## src/rtl/fc_pkg.sv

```systemverilog
// fc_pkg: state encodings and default dimensions shared by the FC controller and IFM streamer.
package fc_pkg;
    typedef enum logic [1:0] {IDLE, STREAM, DRAIN, DONE} fc_state_e;
    localparam int FC_IFM_SIZE   = 9162;
    localparam int FC_DATA_WIDTH = 8;
    localparam int FC_ADDR_WIDTH = 14;
endpackage

```

## src/rtl/ifm_skid_reg.sv

```systemverilog
// ifm_skid_reg: one-entry holding register for a read word that returns while the receiver stalls.
module ifm_skid_reg
    import fc_pkg::*;
#(
    parameter int DATA_WIDTH = FC_DATA_WIDTH
) (
    input  logic                  clk1,
    input  logic                  rst_n,
    input  logic                  load,
    input  logic                  drain,
    input  logic [DATA_WIDTH-1:0] din,
    output logic                  full,
    output logic [DATA_WIDTH-1:0] dout
);
    logic                  full_q, full_d;
    logic [DATA_WIDTH-1:0] data_q, data_d;

    always_comb begin
        full_d = load ? 1'b1 : (drain ? 1'b0 : full_q);
        data_d = load ? din : data_q;
    end

    always_ff @(posedge clk1 or negedge rst_n) begin
        if (!rst_n) begin
            full_q <= 1'b0;
            data_q <= '0;
        end else begin
            full_q <= full_d;
            data_q <= data_d;
        end
    end

    assign full = full_q;
    assign dout = data_q;
endmodule

```

## src/rtl/fc_ifm_streamer.sv

```systemverilog
// fc_ifm_streamer: reads one feature map from source memory and presents it word by word,
// honouring a receiver stall without losing or duplicating words.
module fc_ifm_streamer
    import fc_pkg::*;
#(
    parameter int IFM_SIZE   = FC_IFM_SIZE,
    parameter int DATA_WIDTH = FC_DATA_WIDTH,
    parameter int ADDR_WIDTH = FC_ADDR_WIDTH
) (
    input  logic                  clk1,
    input  logic                  rst_n,
    input  logic                  start,
    input  logic [ADDR_WIDTH-1:0] base_addr,
    input  logic                  hold,
    output logic                  mem_rd_en,
    output logic [ADDR_WIDTH-1:0] mem_addr,
    input  logic [DATA_WIDTH-1:0] mem_rdata,
    output logic                  valid_ifm,
    output logic [DATA_WIDTH-1:0] ifm_data,
    output logic                  busy,
    output logic                  done,
    output logic [31:0]           word_count
);
    localparam logic [31:0] LAST = 32'(IFM_SIZE);

    fc_state_e             state_q, state_d;
    logic [31:0]           rd_cnt_q, rd_cnt_d, wc_q, wc_d;
    logic [ADDR_WIDTH-1:0] base_q, base_d;
    logic                  pend_q, valid_q, valid_d, take, skid_full;
    logic [DATA_WIDTH-1:0] data_q, data_d, skid_data;

    ifm_skid_reg #(.DATA_WIDTH(DATA_WIDTH)) u_skid (
        .clk1  (clk1),
        .rst_n (rst_n),
        .load  (pend_q && hold),
        .drain (take && skid_full),
        .din   (mem_rdata),
        .full  (skid_full),
        .dout  (skid_data)
    );

    always_comb begin
        // Reads stop the moment hold rises, so at most one word is ever in flight.
        mem_rd_en = (state_q == STREAM) && !hold && !skid_full && (rd_cnt_q < LAST);
        take      = !hold && (skid_full || pend_q);
        valid_d   = take;
        data_d    = take ? (skid_full ? skid_data : mem_rdata) : data_q;
        wc_d      = take ? wc_q + 32'd1 : wc_q;
        rd_cnt_d  = mem_rd_en ? rd_cnt_q + 32'd1 : rd_cnt_q;
        base_d    = base_q;
        state_d   = state_q;
        case (state_q)
            IDLE: if (start) begin
                state_d  = STREAM;
                base_d   = base_addr;
                rd_cnt_d = '0;
                wc_d     = '0;
            end
            STREAM: if (mem_rd_en && rd_cnt_q == LAST - 32'd1) state_d = DRAIN;
            DRAIN:  if (valid_q && wc_q == LAST) state_d = DONE;
            default: state_d = IDLE;
        endcase
    end

    always_ff @(posedge clk1 or negedge rst_n) begin
        if (!rst_n) begin
            state_q  <= IDLE;
            rd_cnt_q <= '0;
            wc_q     <= '0;
            base_q   <= '0;
            pend_q   <= 1'b0;
            valid_q  <= 1'b0;
            data_q   <= '0;
        end else begin
            state_q  <= state_d;
            rd_cnt_q <= rd_cnt_d;
            wc_q     <= wc_d;
            base_q   <= base_d;
            pend_q   <= mem_rd_en;
            valid_q  <= valid_d;
            data_q   <= data_d;
        end
    end

    assign mem_addr   = base_q + rd_cnt_q[ADDR_WIDTH-1:0];
    assign valid_ifm  = valid_q;
    assign ifm_data   = data_q;
    assign busy       = (state_q == STREAM) || (state_q == DRAIN);
    assign done       = (state_q == DONE);
    assign word_count = wc_q;
endmodule
```

## config.mk

```make
export PLATFORM = ihp-sg13g2
export DESIGN_NAME = fc_ifm_streamer
export DESIGN_NICKNAME = d
export VERILOG_FILES = /design/src/rtl/fc_pkg.sv /design/src/rtl/ifm_skid_reg.sv /design/src/rtl/fc_ifm_streamer.sv
export SDC_FILE = /design/constraint.sdc
export NUM_CORES = 1
export LEC_CHECK = 0
export BUFFER_PORTS_ARGS = -buffer_cell sg13g2_buf_2
export CORE_MARGIN = 20
export CORE_UTILIZATION = 51
export DETAILED_ROUTE_END_ITERATION = 7
export GPL_ROUTABILITY_DRIVEN = 0
export PLACE_DENSITY = 0.74
export SETUP_SLACK_MARGIN = 0.2
export SLEW_MARGIN = 20
export SYNTH_ARGS = -nofsm -noshare
export SYNTH_HDL_FRONTEND = slang
export SYNTH_SLANG_ARGS = --single-unit
```

## constraint.sdc

```tcl
create_clock -name clk1 -period 1.8 [get_ports clk1]
set_input_delay 0 -clock clk1 [delete_from_list [all_inputs] [get_ports clk1]]
set_output_delay 0 -clock clk1 [all_outputs]
set_load 0.02 [all_outputs]
```

After elaboration in Yosys (flattened, before gate mapping)

Index checks and enable logic that the tools add are counted.

Mux-type cells: 13
Add/subtract/negate cells: 3
Equal/unequal tests: 8
Order comparisons: 1
Reduce and logical (&&, ||, !) cells: 16

Operators with widths:

| kind                                                          | number |
|---|---|
| two-way mux 32 bit                                            | 6 |
| adder 32 x 1 -> 32 bit (second input constant)                | 2 |
| equality test 32 x 14 -> 1 bit (second input constant)        | 2 |
| less-than comparator 32 x 14 -> 1 bit (second input constant) | 1 |
| adder 14 bit                                                  | 1 |
| logical AND 1 bit                                             | 8 |
| two-way mux 8 bit                                             | 1 |
| two-way mux 2 bit                                             | 3 |
| case mux 2 bit (3 select lines)                               | 1 |
| equality test 2 bit (second input constant)                   | 2 |
| != test 2 bit (second input constant)                         | 2 |
| AND reduction 3 bit                                           | 1 |
| equality test 2 x 1 -> 1 bit (second input constant)          | 1 |
| logical NOT 1 bit                                             | 2 |
| logical NOT 2 bit                                             | 1 |
| logical OR 1 bit                                              | 2 |
| two-way mux 1 bit                                             | 2 |
| != test 2 x 1 -> 1 bit (second input constant)                | 1 |
| AND reduction 2 bit                                           | 1 |
| nonzero test 2 bit                                            | 1 |

Logic and storage cells: 50
Output and inout port bits: 58
Register bits after elaboration: 99

Longest topological paths before layout

Gate-level depths: netlist (run 1).

Depth after elaboration: 7
Depth in mapped cells: 10

Hierarchy

A second synthesis (run 1) with hierarchy kept.

Cells, all modules: 510
Area total of the unflattened synthesis: 9,115.5 um^2

By module, submodules not included:

| module          | cells an instance | times used | area an instance (um^2) | sequential area each (um^2) |
|---|---|---|---|---|
| fc_ifm_streamer | 490               | 1          | 8,465.9                 | 4,409.0 |
| ifm_skid_reg    | 20                | 1          | 649.6                   | 440.9 |

Worst setup path before layout (run 1)

Ideal clock, no wire load.

Path type: reg-to-reg
From: register wc_q[0] (netlist: word_count[0])
To: register wc_q[28] (netlist: word_count[28])
Period minus slack after synthesis: 1,880 ps
Path slack: -80 ps
Data arrival time: 1,762 ps
Cell stages (with the launch flop): 10
Path buffers: 0
Cells stage by stage: dfrbpq_1 nand3_1 nor4_2 nand4_1 nor4_2 nand4_1 nor3_2 and2_2 nand2_2 mux2_1

Longest elaborated chain between the ends: 4

Ends and longest elaborated chain:

| element                    | line                  | RTL |
|---|---|---|
| start, declared            | fc_ifm_streamer.sv:27 | `logic [31:0] rd_cnt_q, rd_cnt_d, wc_q, wc_d;` |
| start signal, assigned     | fc_ifm_streamer.sv:77 | `wc_q <= wc_d;` |
| adder 32 x 1 -> 32 bit (*) | fc_ifm_streamer.sv:48 | `wc_d = take ? wc_q + 32'd1 : wc_q;` |
| two-way mux 32 bit (*)     | fc_ifm_streamer.sv:48 |  |
| two-way mux 32 bit         | fc_ifm_streamer.sv:53 | `IDLE: if (start) begin` |
| two-way mux 32 bit (*)     | fc_ifm_streamer.sv:52 | `case (state_q)` |
| named net wc_d[28]         | fc_ifm_streamer.sv:27 |  |

The timed path passes the listed nets; every way through them passes the cells marked *.
A chain may end at the register's enable or synchronous reset.

Final worst setup path (run 1)

From: register base_q[0]
To: output port mem_addr[3]

Longest elaborated chain between the ends: 1

Ends and longest elaborated chain:

| element                | line                  | RTL |
|---|---|---|
| start, declared        | fc_ifm_streamer.sv:28 | `logic [ADDR_WIDTH-1:0] base_q, base_d;` |
| start signal, assigned | fc_ifm_streamer.sv:78 | `base_q <= base_d;` |
| adder 14 bit           | fc_ifm_streamer.sv:85 | `assign mem_addr = base_q + rd_cnt_q[ADDR_WIDTH-1:0];` |
| end, declared          | fc_ifm_streamer.sv:16 | `output logic [ADDR_WIDTH-1:0] mem_addr,` |

No other way between the ends.

==> results of run 1 <==
==> cell usage in the layout, fill, tap and decap left out, drive strengths merged, types with 9 or more instances in the layout <==
master / count
a21oi: 28
and2: 9
buf: 232
dfrbpq: 99
dlygate4sd3: 24
inv: 29
mux2: 21
nand2: 24
nand3: 14
nand4: 15
nor2: 67
nor2b: 31
nor3: 14
nor4: 15
o21ai: 12
xnor2: 39
xor2: 31
==> repair_timing <==
| action | 4_1_cts | 5_1_grt |
|---|---|---|
| setup buffers | 59 | 10 |
| pin swaps | 26 | 14 |
| resized for setup | 14 | 30 |
| setup endpoints to repair | 24 | 33 |
| hold buffers | 24 | 0 |
| endpoints found under the hold margin | 37 | 0 |
| gates cloned | 0 | 0 |
==> through the flow <==
| step | std cells | hold WS [ns] | util |
|---|---|---|---|
| after floorplan | 501 | 0.0901 | - |
| after global placement | 614 | 0.163 | 0.588 |
| after detailed placement | 614 | 0.164 | 0.588 |
| after CTS | 729 | 0.0371 | 0.668 |
| after global routing | 739 | 0.0496 | 0.679 |
| final | 739 | 0.0499 | 0.679 |
==> power by group through the flow <==
stage               logic, mW  clock network [mW]  registers [mW]
floorplan               0.611                   0            3.45
global placement        0.983                   0            3.43
detailed placement       1.00                   0            3.44
CTS                      1.15                1.29            3.41
global route             1.33                1.37            3.44
finish                   1.22                1.26            3.42
==> routing by layer <==
layer | up-vias | part of all wire | track usage
Metal3 | 100 | 0.39 | 0.110
Metal1 | 2225 | - | -
Metal2 | 1922 | 0.58 | 0.220
Metal5 | - | 0.00045 | 0
Metal4 | 3 | 0.033 | 0.00120
==> cell type report <==
| cell class | instances | area, µm² | area share |
|---|---|---|---|
| Sequential cell | 99 | 4880 | 0.420 |
| Clock buffer | 19 | 406 | 0.0350 |
| Timing Repair Buffer | 237 | 2180 | 0.187 |
| Multi-Input combinational cell | 355 | 3990 | 0.344 |
| Inverter | 16 | 87.1 | 0.00750 |
| Clock inverter | 13 | 70.8 | 0.00610 |
==> sequential cells by signal, indices dropped and copies added, names as in the netlist <==
register     flops
word_count      32
rd_cnt_q        32
ifm_data         8
valid_ifm        1
base_q          14
pend_q           1
state_q          2
u_skid.dout      8
u_skid.full      1
==> how the worst max path moves through the flow <==
stage                endpoint          start  slack [ns]
5_1_grt           mem_addr[3]      base_q[0]       -0.56
6_report          mem_addr[3]      base_q[0]       -0.40
2_1_floorplan  word_count[28]  word_count[1]       -0.02
3_3_place_gp     mem_addr[12]      base_q[0]        0.08
3_5_place_dp     rd_cnt_q[13]   rd_cnt_q[22]        0.04
4_1_cts           mem_addr[3]      base_q[1]       -0.15
==> worst max-delay path: stages, from the launching register on <==
cell and delay (ns):
dfrbpq_2 0.20, nand3_1 0.10, a221oi_1 0.23, buf_1 0.13, buf_1 0.08, buf_2 0.08
buf_2 0.07, buf_2 0.07, buf_1 0.06, buf_1 0.07, buf_1 0.07, buf_1 0.07
buf_1 0.07, buf_2 0.07, buf_1 0.06, buf_1 0.06, buf_1 0.07, buf_2 0.08
xnor2_1 0.09, buf_2 0.13
==> logic make-up (layout without fill, tap and decap cells) <==
family,after synthesis,in the layout,share of synthesized area
xor+xnor,70,70,0.112
simple gates,212,212,0.213
flops,99,99,0.536
buf+inv,47,285,0.0389
mux,21,21,0.0421
compound gates,52,52,0.0573
==> key figures, run 1 <==
Status
  • Status: complete, but fails checks
  • Failing checks: fanout limit, setup timing

Synthesis
  • Mapped Nets: 527
  • Register area share after synthesis: 0.536
  • Synth area leader: dfrbpq_1
  • Most instantiated cells after synthesis: dfrbpq_1, nor2_1, xnor2_1
  • Synth Register Bits: 99
  • Yosys warning count: 1
  • Mapped Area: 9050 µm²
  • Post-Syn Instances: 501
  • Synth Area per Inst: 18.1 µm²
  • Top_reg_cell synth: dfrbpq_1
  • Number of distinct library cells after synthesis: 33
  • Top-count cell post-synth: dfrbpq_1
  • Yosys top cell area share: 0.536
  • Top area cells in the synthesized netlist: dfrbpq_1, xnor2_1, nor2_1

Clock tree
  • H-tree levels: 4
  • Root buf cell: buf_4
  • Latest clock arrival within the worst-skew pair: 0.34 ns
  • Clock slew at reported path FFs: 0.04 ns
  • Sink Count: 99
  • CTS tree: built
  • CTS max path bufs: 2
  • Num CTS Buffers: 17

Finish
  • Fill cell count: 809
  • Final #Nets: 752
  • Antenna Cells: 0
  • Post-Layout Inst Area: 11,600 µm²
  • Share of layout cells above drive strength 1: 0.241
  • Area grow syn2layout: 28.3%

Global routing
  • Gr usage total: 0.0792
  • Grt total ovfl: 0
  • First-pass GRT wire length: 27.9 mm
  • Initial antenna violation count: 0
  • Largest net degree at the start of global routing: 17
  • Vias in the first global route: 4,267

Die
  • # rows: 34
  • Ports: 84
  • N_taps: 0
  • Die width: 173 µm
  • Die Y: 173 µm
  • Core area: 17,100 µm²
  • Initial core utilization: 0.530
  • Area of the die: 30,000 µm²

Placed design
  • Port Buffer Count: 83
  • Pre-CTS WS: 0.0365 ns
  • Dpl cell area: 10,100 µm²
  • HPWL after DPL: 12.5 mm

Power and ir drop
  • Power after layout: 5.90 mW
  • Internal: 4.55 mW
  • Switching Share: 0.229
  • Logic gate share of total power: 0.207
  • Sw power: 1.35 mW
  • Power per cell area: 508 nW/µm²
  • Power share of the clock group: 0.213
  • Sequential power share: 0.580
  • Max VDD drop: 6.95 mV
  • Leak pwr: 421 nW

Routing
  • Metal4 routed WL: 574 µm
  • Post-Route WL: 17.6 mm
  • Vias after detailed routing: 4,250
  • DRC errors left: 0
  • Starting DRC count in detailed routing: 258
  • Wl on Metal2: 10.2 mm
  • Routed Antenna Nets: 0
  • Vias/cell: 5.75
  • Drt pass-1 iters: 4
  • Routed len/inst: 23.8 µm
  • Routed wl Metal3: 6.86 mm

Timing
  • TNS Setup: -1.54 ns
  • Worst Slack Setup Final: -0.396 ns
  • Max Slew Vio Count: 0
  • Endpoints failing setup: 8
  • Slew headroom: 0.834
  • Max-fanout violation count: 1
  • Clk_skew: 0.00702 ns
  • Unrepaired setup endpoints after global routing: true
  • Fmax: 0.455 GHz
  • Final min period: 2.20 ns
  • Period utilisation layout: 1.22
  • Hold Vio Cnt, Final: 0
  • Worst-Margin Slew: 0.415 ns

Critical path
  • Worst EP arrival: 2.20 ns
  • CP max FO: 3
  • Worst reg2reg startpoint: word_count[1]
  • CP endpoint kind: output pin
  • R2r endpoint: word_count[3]
  • Critical path required time: 1.80 ns
  • R2R setup slack: -0.04 ns
  • Critical path launch point type: register
  • Critical setup path kind: reg2out
  • R2R depth: 21

Min path
  • Worst Hold Path Cells: 4
  • Hold Path End: state_q[0]
  • Worst Hold Class: in2reg
  • Min-delay src: start

Job
  • Max cap viols: 0
Power figures use the tool's default switching activity.
==> inputs of run 2 (changes only) <==
--- a/config.mk
+++ b/config.mk
@@ -7,10 +7,11 @@
 export LEC_CHECK = 0
 export BUFFER_PORTS_ARGS = -buffer_cell sg13g2_buf_2
 export CORE_MARGIN = 20
-export CORE_UTILIZATION = 51
+export CORE_UTILIZATION = 52
+export CTS_BUF_LIST = sg13g2_buf_8
 export DETAILED_ROUTE_END_ITERATION = 7
 export GPL_ROUTABILITY_DRIVEN = 0
-export PLACE_DENSITY = 0.74
+export PLACE_DENSITY = 0.75
 export SETUP_SLACK_MARGIN = 0.2
 export SLEW_MARGIN = 20
 export SYNTH_ARGS = -nofsm -noshare
==> run 2 against run 1 <==
  * The flow still finishes with violations (fanout limit, setup timing)
  * Via count about the same
  * Wire length down 1.7%
  * Clock skew is 0.0036 ns lower
  * Combinational power decreased by 7%
  * Power is 1.1% lower
  * Register-to-register slack improved by 0.04 ns
  * Hold slack better by 0.039 ns
  * Critical path type unchanged
  * Critical endpoint is now mem_addr[13]
  * Highest routed layer is now Metal4
==> key figures, run 2 (synthesis gave the netlist of run 1 again) <==
Power and ir drop
  • Power share of the clock group: 0.218 (+0.005)
  • Sequential power share: 0.588 (+0.008)
  • Logic gate share of total power: 0.194 (-0.013)
  • Sw power: 1.32 mW (-2.3%)
  • Power per cell area: 502 nW/µm² (-1.2%)
  • Leak pwr: 412 nW (-2.3%)
  • Switching Share: 0.226 (-0.00274)
  • Internal: 4.52 mW (-0.79%)
  • Max VDD drop: 6.28 mV (-9.7%)

Critical path
  • Critical path required time: 1.80 ns (about the same)
  • R2r endpoint: word_count[29]
  • Critical setup path kind: reg2out
  • Critical path launch point type: register
  • Worst EP arrival: 1.90 ns (-0.30 ns)
  • CP max-delay cell: dfrbpq_2
  • R2R setup slack: 0 ns (+0.04 ns)
  • Slowest Stage Delay on Critical Path: 0.21 ns (-0.02 ns)
  • R2R depth: 9 (-57%)
  • Worst reg2reg startpoint: word_count[2]
  • CP max FO: 5 (+2)
  • CP endpoint kind: output pin
  • Crit-path cells: a21oi_2, a221oi_1, o21ai_1, buf_1, a21oi_2, or2_1, a221oi_1, buf_2, nor2_2, and4_1, nor4_2, buf_2

Finish
  • Fill cell count: 780 (-3.6%)
  • Post-Layout Inst Area: 11,600 µm² (about the same)
  • Area grow syn2layout: 28.3% (about the same)
  • Finished Core Util: 0.687 (+0.00765)
  • Most frequent cells in the layout: buf_1, buf_2, dfrbpq_1
  • Share of layout cells above drive strength 1: 0.228 (-0.0132)
  • Register area: 4880 µm² (unchanged)
  • Final #Nets: 751 (-0.13%)
  • Footprint of the multi-input gates: 4010 µm² (+0.50%)
  • Commonest non-fill, non-tap cell in the layout: buf_1
  • Antenna Cells: 0 (unchanged)

Routing
  • Post-Route WL: 17.3 mm (-1.7%)
  • Routed Antenna Nets: 0 (unchanged)
  • Vias/cell: 5.76 (+0.21%)
  • Starting DRC count in detailed routing: 284 (+10%)
  • Vias after detailed routing: 4,253 (+0.071%)
  • Routed len/inst: 23.5 µm (-1.6%)
  • Drt pass-1 iters: 4 (unchanged)
  • Routed wl Metal3: 6.80 mm (-0.83%)
  • Metal4 routed WL: 372 µm (-35%)
  • Top Layer Used: Metal4
  • Wl on Metal2: 10.1 mm (-0.29%)
  • DRC errors left: 0 (unchanged)

Global routing
  • Vias in the first global route: 4,300 (+0.77%)
  • First-pass GRT wire length: 27.0 mm (-3.1%)
  • Gr usage total: 0.0789 (-0.000285)
  • Grt total ovfl: 0 (unchanged)
  • Initial antenna violation count: 0 (unchanged)
  • Largest net degree at the start of global routing: 17 (unchanged)

Timing
  • Period utilisation layout: 1.05 (-0.166)
  • Slew headroom: 0.863 (+0.0284)
  • Max Slew Vio Count: 0 (unchanged)
  • TNS Setup: -0.231 ns (+1.31 ns)
  • Unrepaired setup endpoints after global routing: true
  • Max-fanout violation count: 1 (unchanged)
  • Clk_skew: 0.00337 ns (-0.00365 ns)
  • Worst Slack Setup Final: -0.0966 ns (+0.300 ns)
  • Hold Vio Cnt, Final: 0 (unchanged)
  • Final min period: 1.90 ns (-0.300 ns)
  • Worst-Margin Slew: 0.344 ns (-0.0711 ns)
  • Fmax: 0.527 GHz (+16%)
  • Endpoints failing setup: 4 (-4)

Min path
  • Worst Hold Class: in2reg
  • Worst Hold Path Cells: 4 (unchanged)
  • Min-delay src: hold
  • Hold Path End: word_count[3]

Clock tree
  • Root buf cell: buf_8
  • H-tree levels: 4 (unchanged)
  • CTS max path bufs: 2 (unchanged)
  • CTS tree: built
  • Sink Count: 99 (unchanged)
  • Clock slew at reported path FFs: 0.03 ns (about the same)
  • Latest clock arrival within the worst-skew pair: 0.23 ns (-0.11 ns)
  • Num CTS Buffers: 17 (unchanged)

Die
  • N_taps: 0 (unchanged)
  • Initial core utilization: 0.535 (+0.00580)
  • # rows: 34 (unchanged)
  • Die width: 172 µm (-0.74%)
  • Ports: 84 (unchanged)
  • Die Y: 172 µm (-0.74%)
  • Area of the die: 29,600 µm² (-1.5%)
  • Core area: 16,900 µm² (-1.1%)

Status
  • Failing checks: fanout limit, setup timing
  • Status: complete, but fails checks

Job
  • Max cap viols: 0 (unchanged)

Placed design
  • HPWL after DPL: 12.3 mm (-2.0%)
  • Port Buffer Count: 83 (unchanged)
  • Dpl cell area: 10,000 µm² (-0.42%)
-- run 2: cell count changes in the layout (fill, tap and decap cells not counted), moves of 2 or more --
cell	before	now
buf_2	109	96
buf_1	103	113
nand2_1	21	17
nand2_2	3	7
a21oi_1	21	23
a21oi_2	7	5
buf_4	2	0
buf_8	18	20
inv_1	29	31
nor4_1	8	6
nor4_2	7	9
-- run 2: metrics by stage --
step | power, mW | std cells | hold slack (ns) | worst slack (ns)
floorplan | 4.06 | 501 | 0.0901 | -0.0178
global placement | 4.39 | 610 | 0.166 | 0.0700
detailed placement | 4.42 | 610 | 0.169 | -0.0476
CTS | 5.81 | 719 | 0.0588 | -0.0431
finish | 5.83 | 738 | 0.0888 | -0.0966
global route | 6.05 | 738 | 0.107 | -0.283
-- run 2: worst max path at each step --
stage | startpoint | endpoint | slack [ns] | cells past startpoint
2_1_floorplan | word_count[1] | word_count[28] | -0.02 | 9
6_report | base_q[2] | mem_addr[13] | -0.1 | 12
3_5_place_dp | word_count[1] | word_count[29] | -0.05 | 9
5_1_grt | rd_cnt_q[0] | mem_addr[13] | -0.28 | 12
3_3_place_gp | rd_cnt_q[0] | mem_addr[13] | 0.07 | 10
4_1_cts | base_q[1] | mem_addr[13] | -0.04 | 13
-- run 2: area by class of cell --
class,instances,area share
timing repair buffer,236,0.185
clock buffer,17,0.0345
sequential,99,0.420
clock inverter,15,0.00703
inverter,16,0.00750
multi-input combinational,355,0.345
-- run 2: worst max-delay path, delay by kind of cell, from the launching register on --
family | cells | cell delay, ns
AO/OA/AOI/OAI | 5 | 0.64
AND/OR/NAND/NOR | 4 | 0.41
flip-flops | 1 | 0.21
buffers and inverters | 3 | 0.40
-- run 2: repair_timing --
item                       4_1_cts  5_1_grt
hold buffers                    24        0
setup endpoints to repair       23       40
hold endpoints to repair        26        0
pin swaps                       28       25
resized for setup               16       25
setup buffers                   53       19
-- run 2: power groups by stage --
stage	Clock, mW	Combinational (mW)	Sequential (mW)
finish	1.27	1.13	3.43
global route	1.37	1.23	3.45
global placement	0	0.937	3.45
detailed placement	0	0.958	3.46
floorplan	0	0.611	3.45
CTS	1.29	1.09	3.42
-- run 2: metal layers --
layer / track usage / up-vias
Metal1: - / 2219
Metal2: 0.214 / 1950
Metal3: 0.114 / 84
Metal4: 0.000469 / 0
Metal5: 0 / -
==> inputs of run 3 (changes only) <==
--- a/config.mk
+++ b/config.mk
@@ -7,11 +7,11 @@
 export LEC_CHECK = 0
 export BUFFER_PORTS_ARGS = -buffer_cell sg13g2_buf_2
 export CORE_MARGIN = 20
-export CORE_UTILIZATION = 52
+export CORE_UTILIZATION = 60
 export CTS_BUF_LIST = sg13g2_buf_8
 export DETAILED_ROUTE_END_ITERATION = 7
 export GPL_ROUTABILITY_DRIVEN = 0
-export PLACE_DENSITY = 0.75
+export PLACE_DENSITY = 0.82
 export SETUP_SLACK_MARGIN = 0.2
 export SLEW_MARGIN = 20
 export SYNTH_ARGS = -nofsm -noshare
==> constraint.sdc (replaced) <==
create_clock -name clk1 -period 2.4 [get_ports clk1]
set_input_delay 0 -clock clk1 [delete_from_list [all_inputs] [get_ports clk1]]
set_output_delay 0 -clock clk1 [all_outputs]
set_load 0.02 [all_outputs]
==> run 3 against run 2 <==
  * The flow finishes with violations (fanout limit)
  * Highest routed layer is now Metal5
  * Critical path depth decreased by 1
  * Non-clock buffer count decreased by 80
  * Critical path type is now reg2reg
  * First-iteration DRC count down 26%
  * Hold slack better by 0.024 ns
  * Combinational power is 35% lower
  * Global-route usage rose by 0.70 points
  * Wire length decreased by 4.6%
  * Clock power decreased by 26%
  * Register-to-register slack better by 0.27 ns
==> key figures, run 3 (synthesis gave the netlist of run 1 again) <==
Die
  • N_taps: 0 (unchanged)
  • Die width: 163 µm (-5.3%)
  • Die Y: 163 µm (-5.3%)
  • Initial core utilization: 0.631 (+0.0956)
  • Area of the die: 26,500 µm² (-10%)
  • Core area: 14,300 µm² (-15%)
  • Ports: 84 (unchanged)
  • # rows: 31 (-8.8%)

Clock tree
  • Sink Count: 99 (unchanged)
  • CTS tree: built
  • Num CTS Buffers: 17 (unchanged)
  • Root buf cell: buf_8
  • Clock slew at reported path FFs: 0.03 ns (about the same)
  • H-tree levels: 4 (unchanged)
  • CTS max path bufs: 2 (unchanged)
  • Latest clock arrival within the worst-skew pair: 0.23 ns (about the same)

Finish
  • Fill cell count: 605 (-22%)
  • Most frequent cells in the layout: dfrbpq_1, buf_2, nor2_1
  • Commonest non-fill, non-tap cell in the layout: dfrbpq_1
  • Area grow syn2layout: 19.0%
  • Share of layout cells above drive strength 1: 0.180 (-0.0478)
  • Final #Nets: 671 (-11%)
  • Antenna Cells: 0 (unchanged)
  • Post-Layout Inst Area: 10,800 µm² (-7.2%)

Routing
  • Routed Antenna Nets: 0 (unchanged)
  • Post-Route WL: 16.5 mm (-4.6%)
  • Starting DRC count in detailed routing: 210 (-26%)
  • DRC errors left: 0 (unchanged)
  • Vias after detailed routing: 3,983 (-6.3%)
  • Routed len/inst: 25.2 µm (+7.3%)
  • Drt pass-1 iters: 4 (unchanged)
  • Vias/cell: 6.07 (+5.4%)

Timing
  • Fmax: 0.470 GHz
  • Final min period: 2.13 ns
  • TNS Setup: 0 ns (+0.231 ns)
  • Endpoints failing setup: 0 (-4)
  • Slew headroom: 0.799 (-0.0641)
  • Worst-Margin Slew: 0.505 ns (+0.161 ns)
  • Max-fanout violation count: 1 (unchanged)
  • Period utilisation layout: 0.886
  • Unrepaired setup endpoints after global routing: true
  • Clk_skew: 0.0135 ns (+0.0101 ns)
  • Max Slew Vio Count: 0 (unchanged)
  • Hold Vio Cnt, Final: 0 (unchanged)

Global routing
  • Initial antenna violation count: 0 (unchanged)
  • First-pass GRT wire length: 26.0 mm (-3.8%)
  • Vias in the first global route: 3,913 (-9.0%)
  • Grt total ovfl: 0 (unchanged)
  • Largest net degree at the start of global routing: 17 (unchanged)
  • Gr usage total: 0.0859 (+0.00696)

Power and ir drop
  • Sequential power share: 0.606 (+0.018)
  • Leak pwr: 295 nW (-28%)
  • Sw power: 0.932 mW (-29%)
  • Switching Share: 0.220 (-0.00627)
  • Internal: 3.31 mW (-27%)
  • Power share of the clock group: 0.221 (+0.003)
  • Logic gate share of total power: 0.173 (-0.021)
  • Power per cell area: 394 nW/µm² (-22%)
  • Max VDD drop: 5.38 mV (-14%)
  • Power after layout: 4.24 mW (-27%)

Min path
  • Worst Hold Class: in2reg

Critical path
  • Worst EP arrival: 2.24 ns (+0.34 ns)
  • Worst reg2reg startpoint: word_count[0]
  • Worst setup startpoint: word_count[0]
  • Critical path launch point type: register
  • R2r endpoint: word_count[28]
  • R2R setup slack: 0.27 ns (+0.27 ns)
  • Critical setup path kind: reg2reg
  • CP endpoint kind: register
  • Critical path required time: 2.51 ns (+0.71 ns)
  • CP max FO: 6 (+1)
  • R2R depth: 11 (+2)
  • CP Capture Point: word_count[28]

Status
  • Failing checks: fanout limit
  • Status: complete, but fails checks

Placed design
  • Dpl cell area: 9840 µm² (-1.7%)
  • Port Buffer Count: 83 (unchanged)
  • HPWL after DPL: 12.3 mm (-0.25%)

Job
  • Max cap viols: 0 (unchanged)
## run 3: area by class of cell
cell class                 count  area (µm²)  area share
sequential                    99        4850       0.450
clock buffer                  17         401      0.0372
clock inverter                13        70.8     0.00657
inverter                      16        87.1     0.00808
multi-input combinational    355        3850       0.358
timing repair buffer         156        1510       0.140
## run 3: power groups by stage
stage                     logic (mW)  registers (mW)  clock network (mW)
final                          0.734            2.57               0.938
after global routing           0.804            2.59                1.01
after CTS                      0.729            2.57               0.956
after detailed placement       0.700            2.59                   0
after global placement         0.683            2.58                   0
after floorplan                0.450            2.58                   0
## run 3: worst min-delay path by stage
stage | startpoint | end | slack [ns] | cells after the start
floorplan | hold | u_skid.full | 0.09 | 1
global placement | base_addr[11] | base_q[11] | 0.17 | 3
detailed placement | base_addr[11] | base_q[11] | 0.18 | 3
CTS | start | rd_cnt_q[10] | 0.11 | 4
global route | start | rd_cnt_q[10] | 0.11 | 4
finish | start | rd_cnt_q[10] | 0.11 | 4
## run 3: layer usage
| layer | wire length [µm] | track usage |
|---|---|---|
| Metal4 | 520 | 0 |
| Metal2 | 9610 | 0.246 |
| Metal5 | 11 | 0 |
| Metal3 | 6380 | 0.114 |
## run 3: critical path, stage by stage (launching register included)
cell      delay (ns)
dfrbpq_1        0.25
nand3_1         0.17
nor4_2          0.19
nand4_1         0.18
buf_2           0.13
nor4_2          0.21
nand4_1         0.17
buf_2           0.12
nor3_2          0.22
and2_2          0.18
nand2_2         0.06
mux2_1          0.13
## run 3: through the flow
stage                     setup slack [ns]   util  hold slack (ns)  instances
after global placement               0.421  0.686            0.165        594
after global routing                 0.148  0.751            0.107        656
final                                0.274  0.751            0.112        656
after floorplan                      0.520      -           0.0901        501
after detailed placement             0.212  0.686            0.181        594
after CTS                            0.204  0.746            0.108        648
## run 3: what timing repair did
item | 4_1_cts | 5_1_grt
setup buffers | 0 | 8
setup endpoints to repair | 0 | 11
gates resized for setup | 0 | 1
endpoints found under the hold margin | 25 | 0
hold buffers | 24 | 0
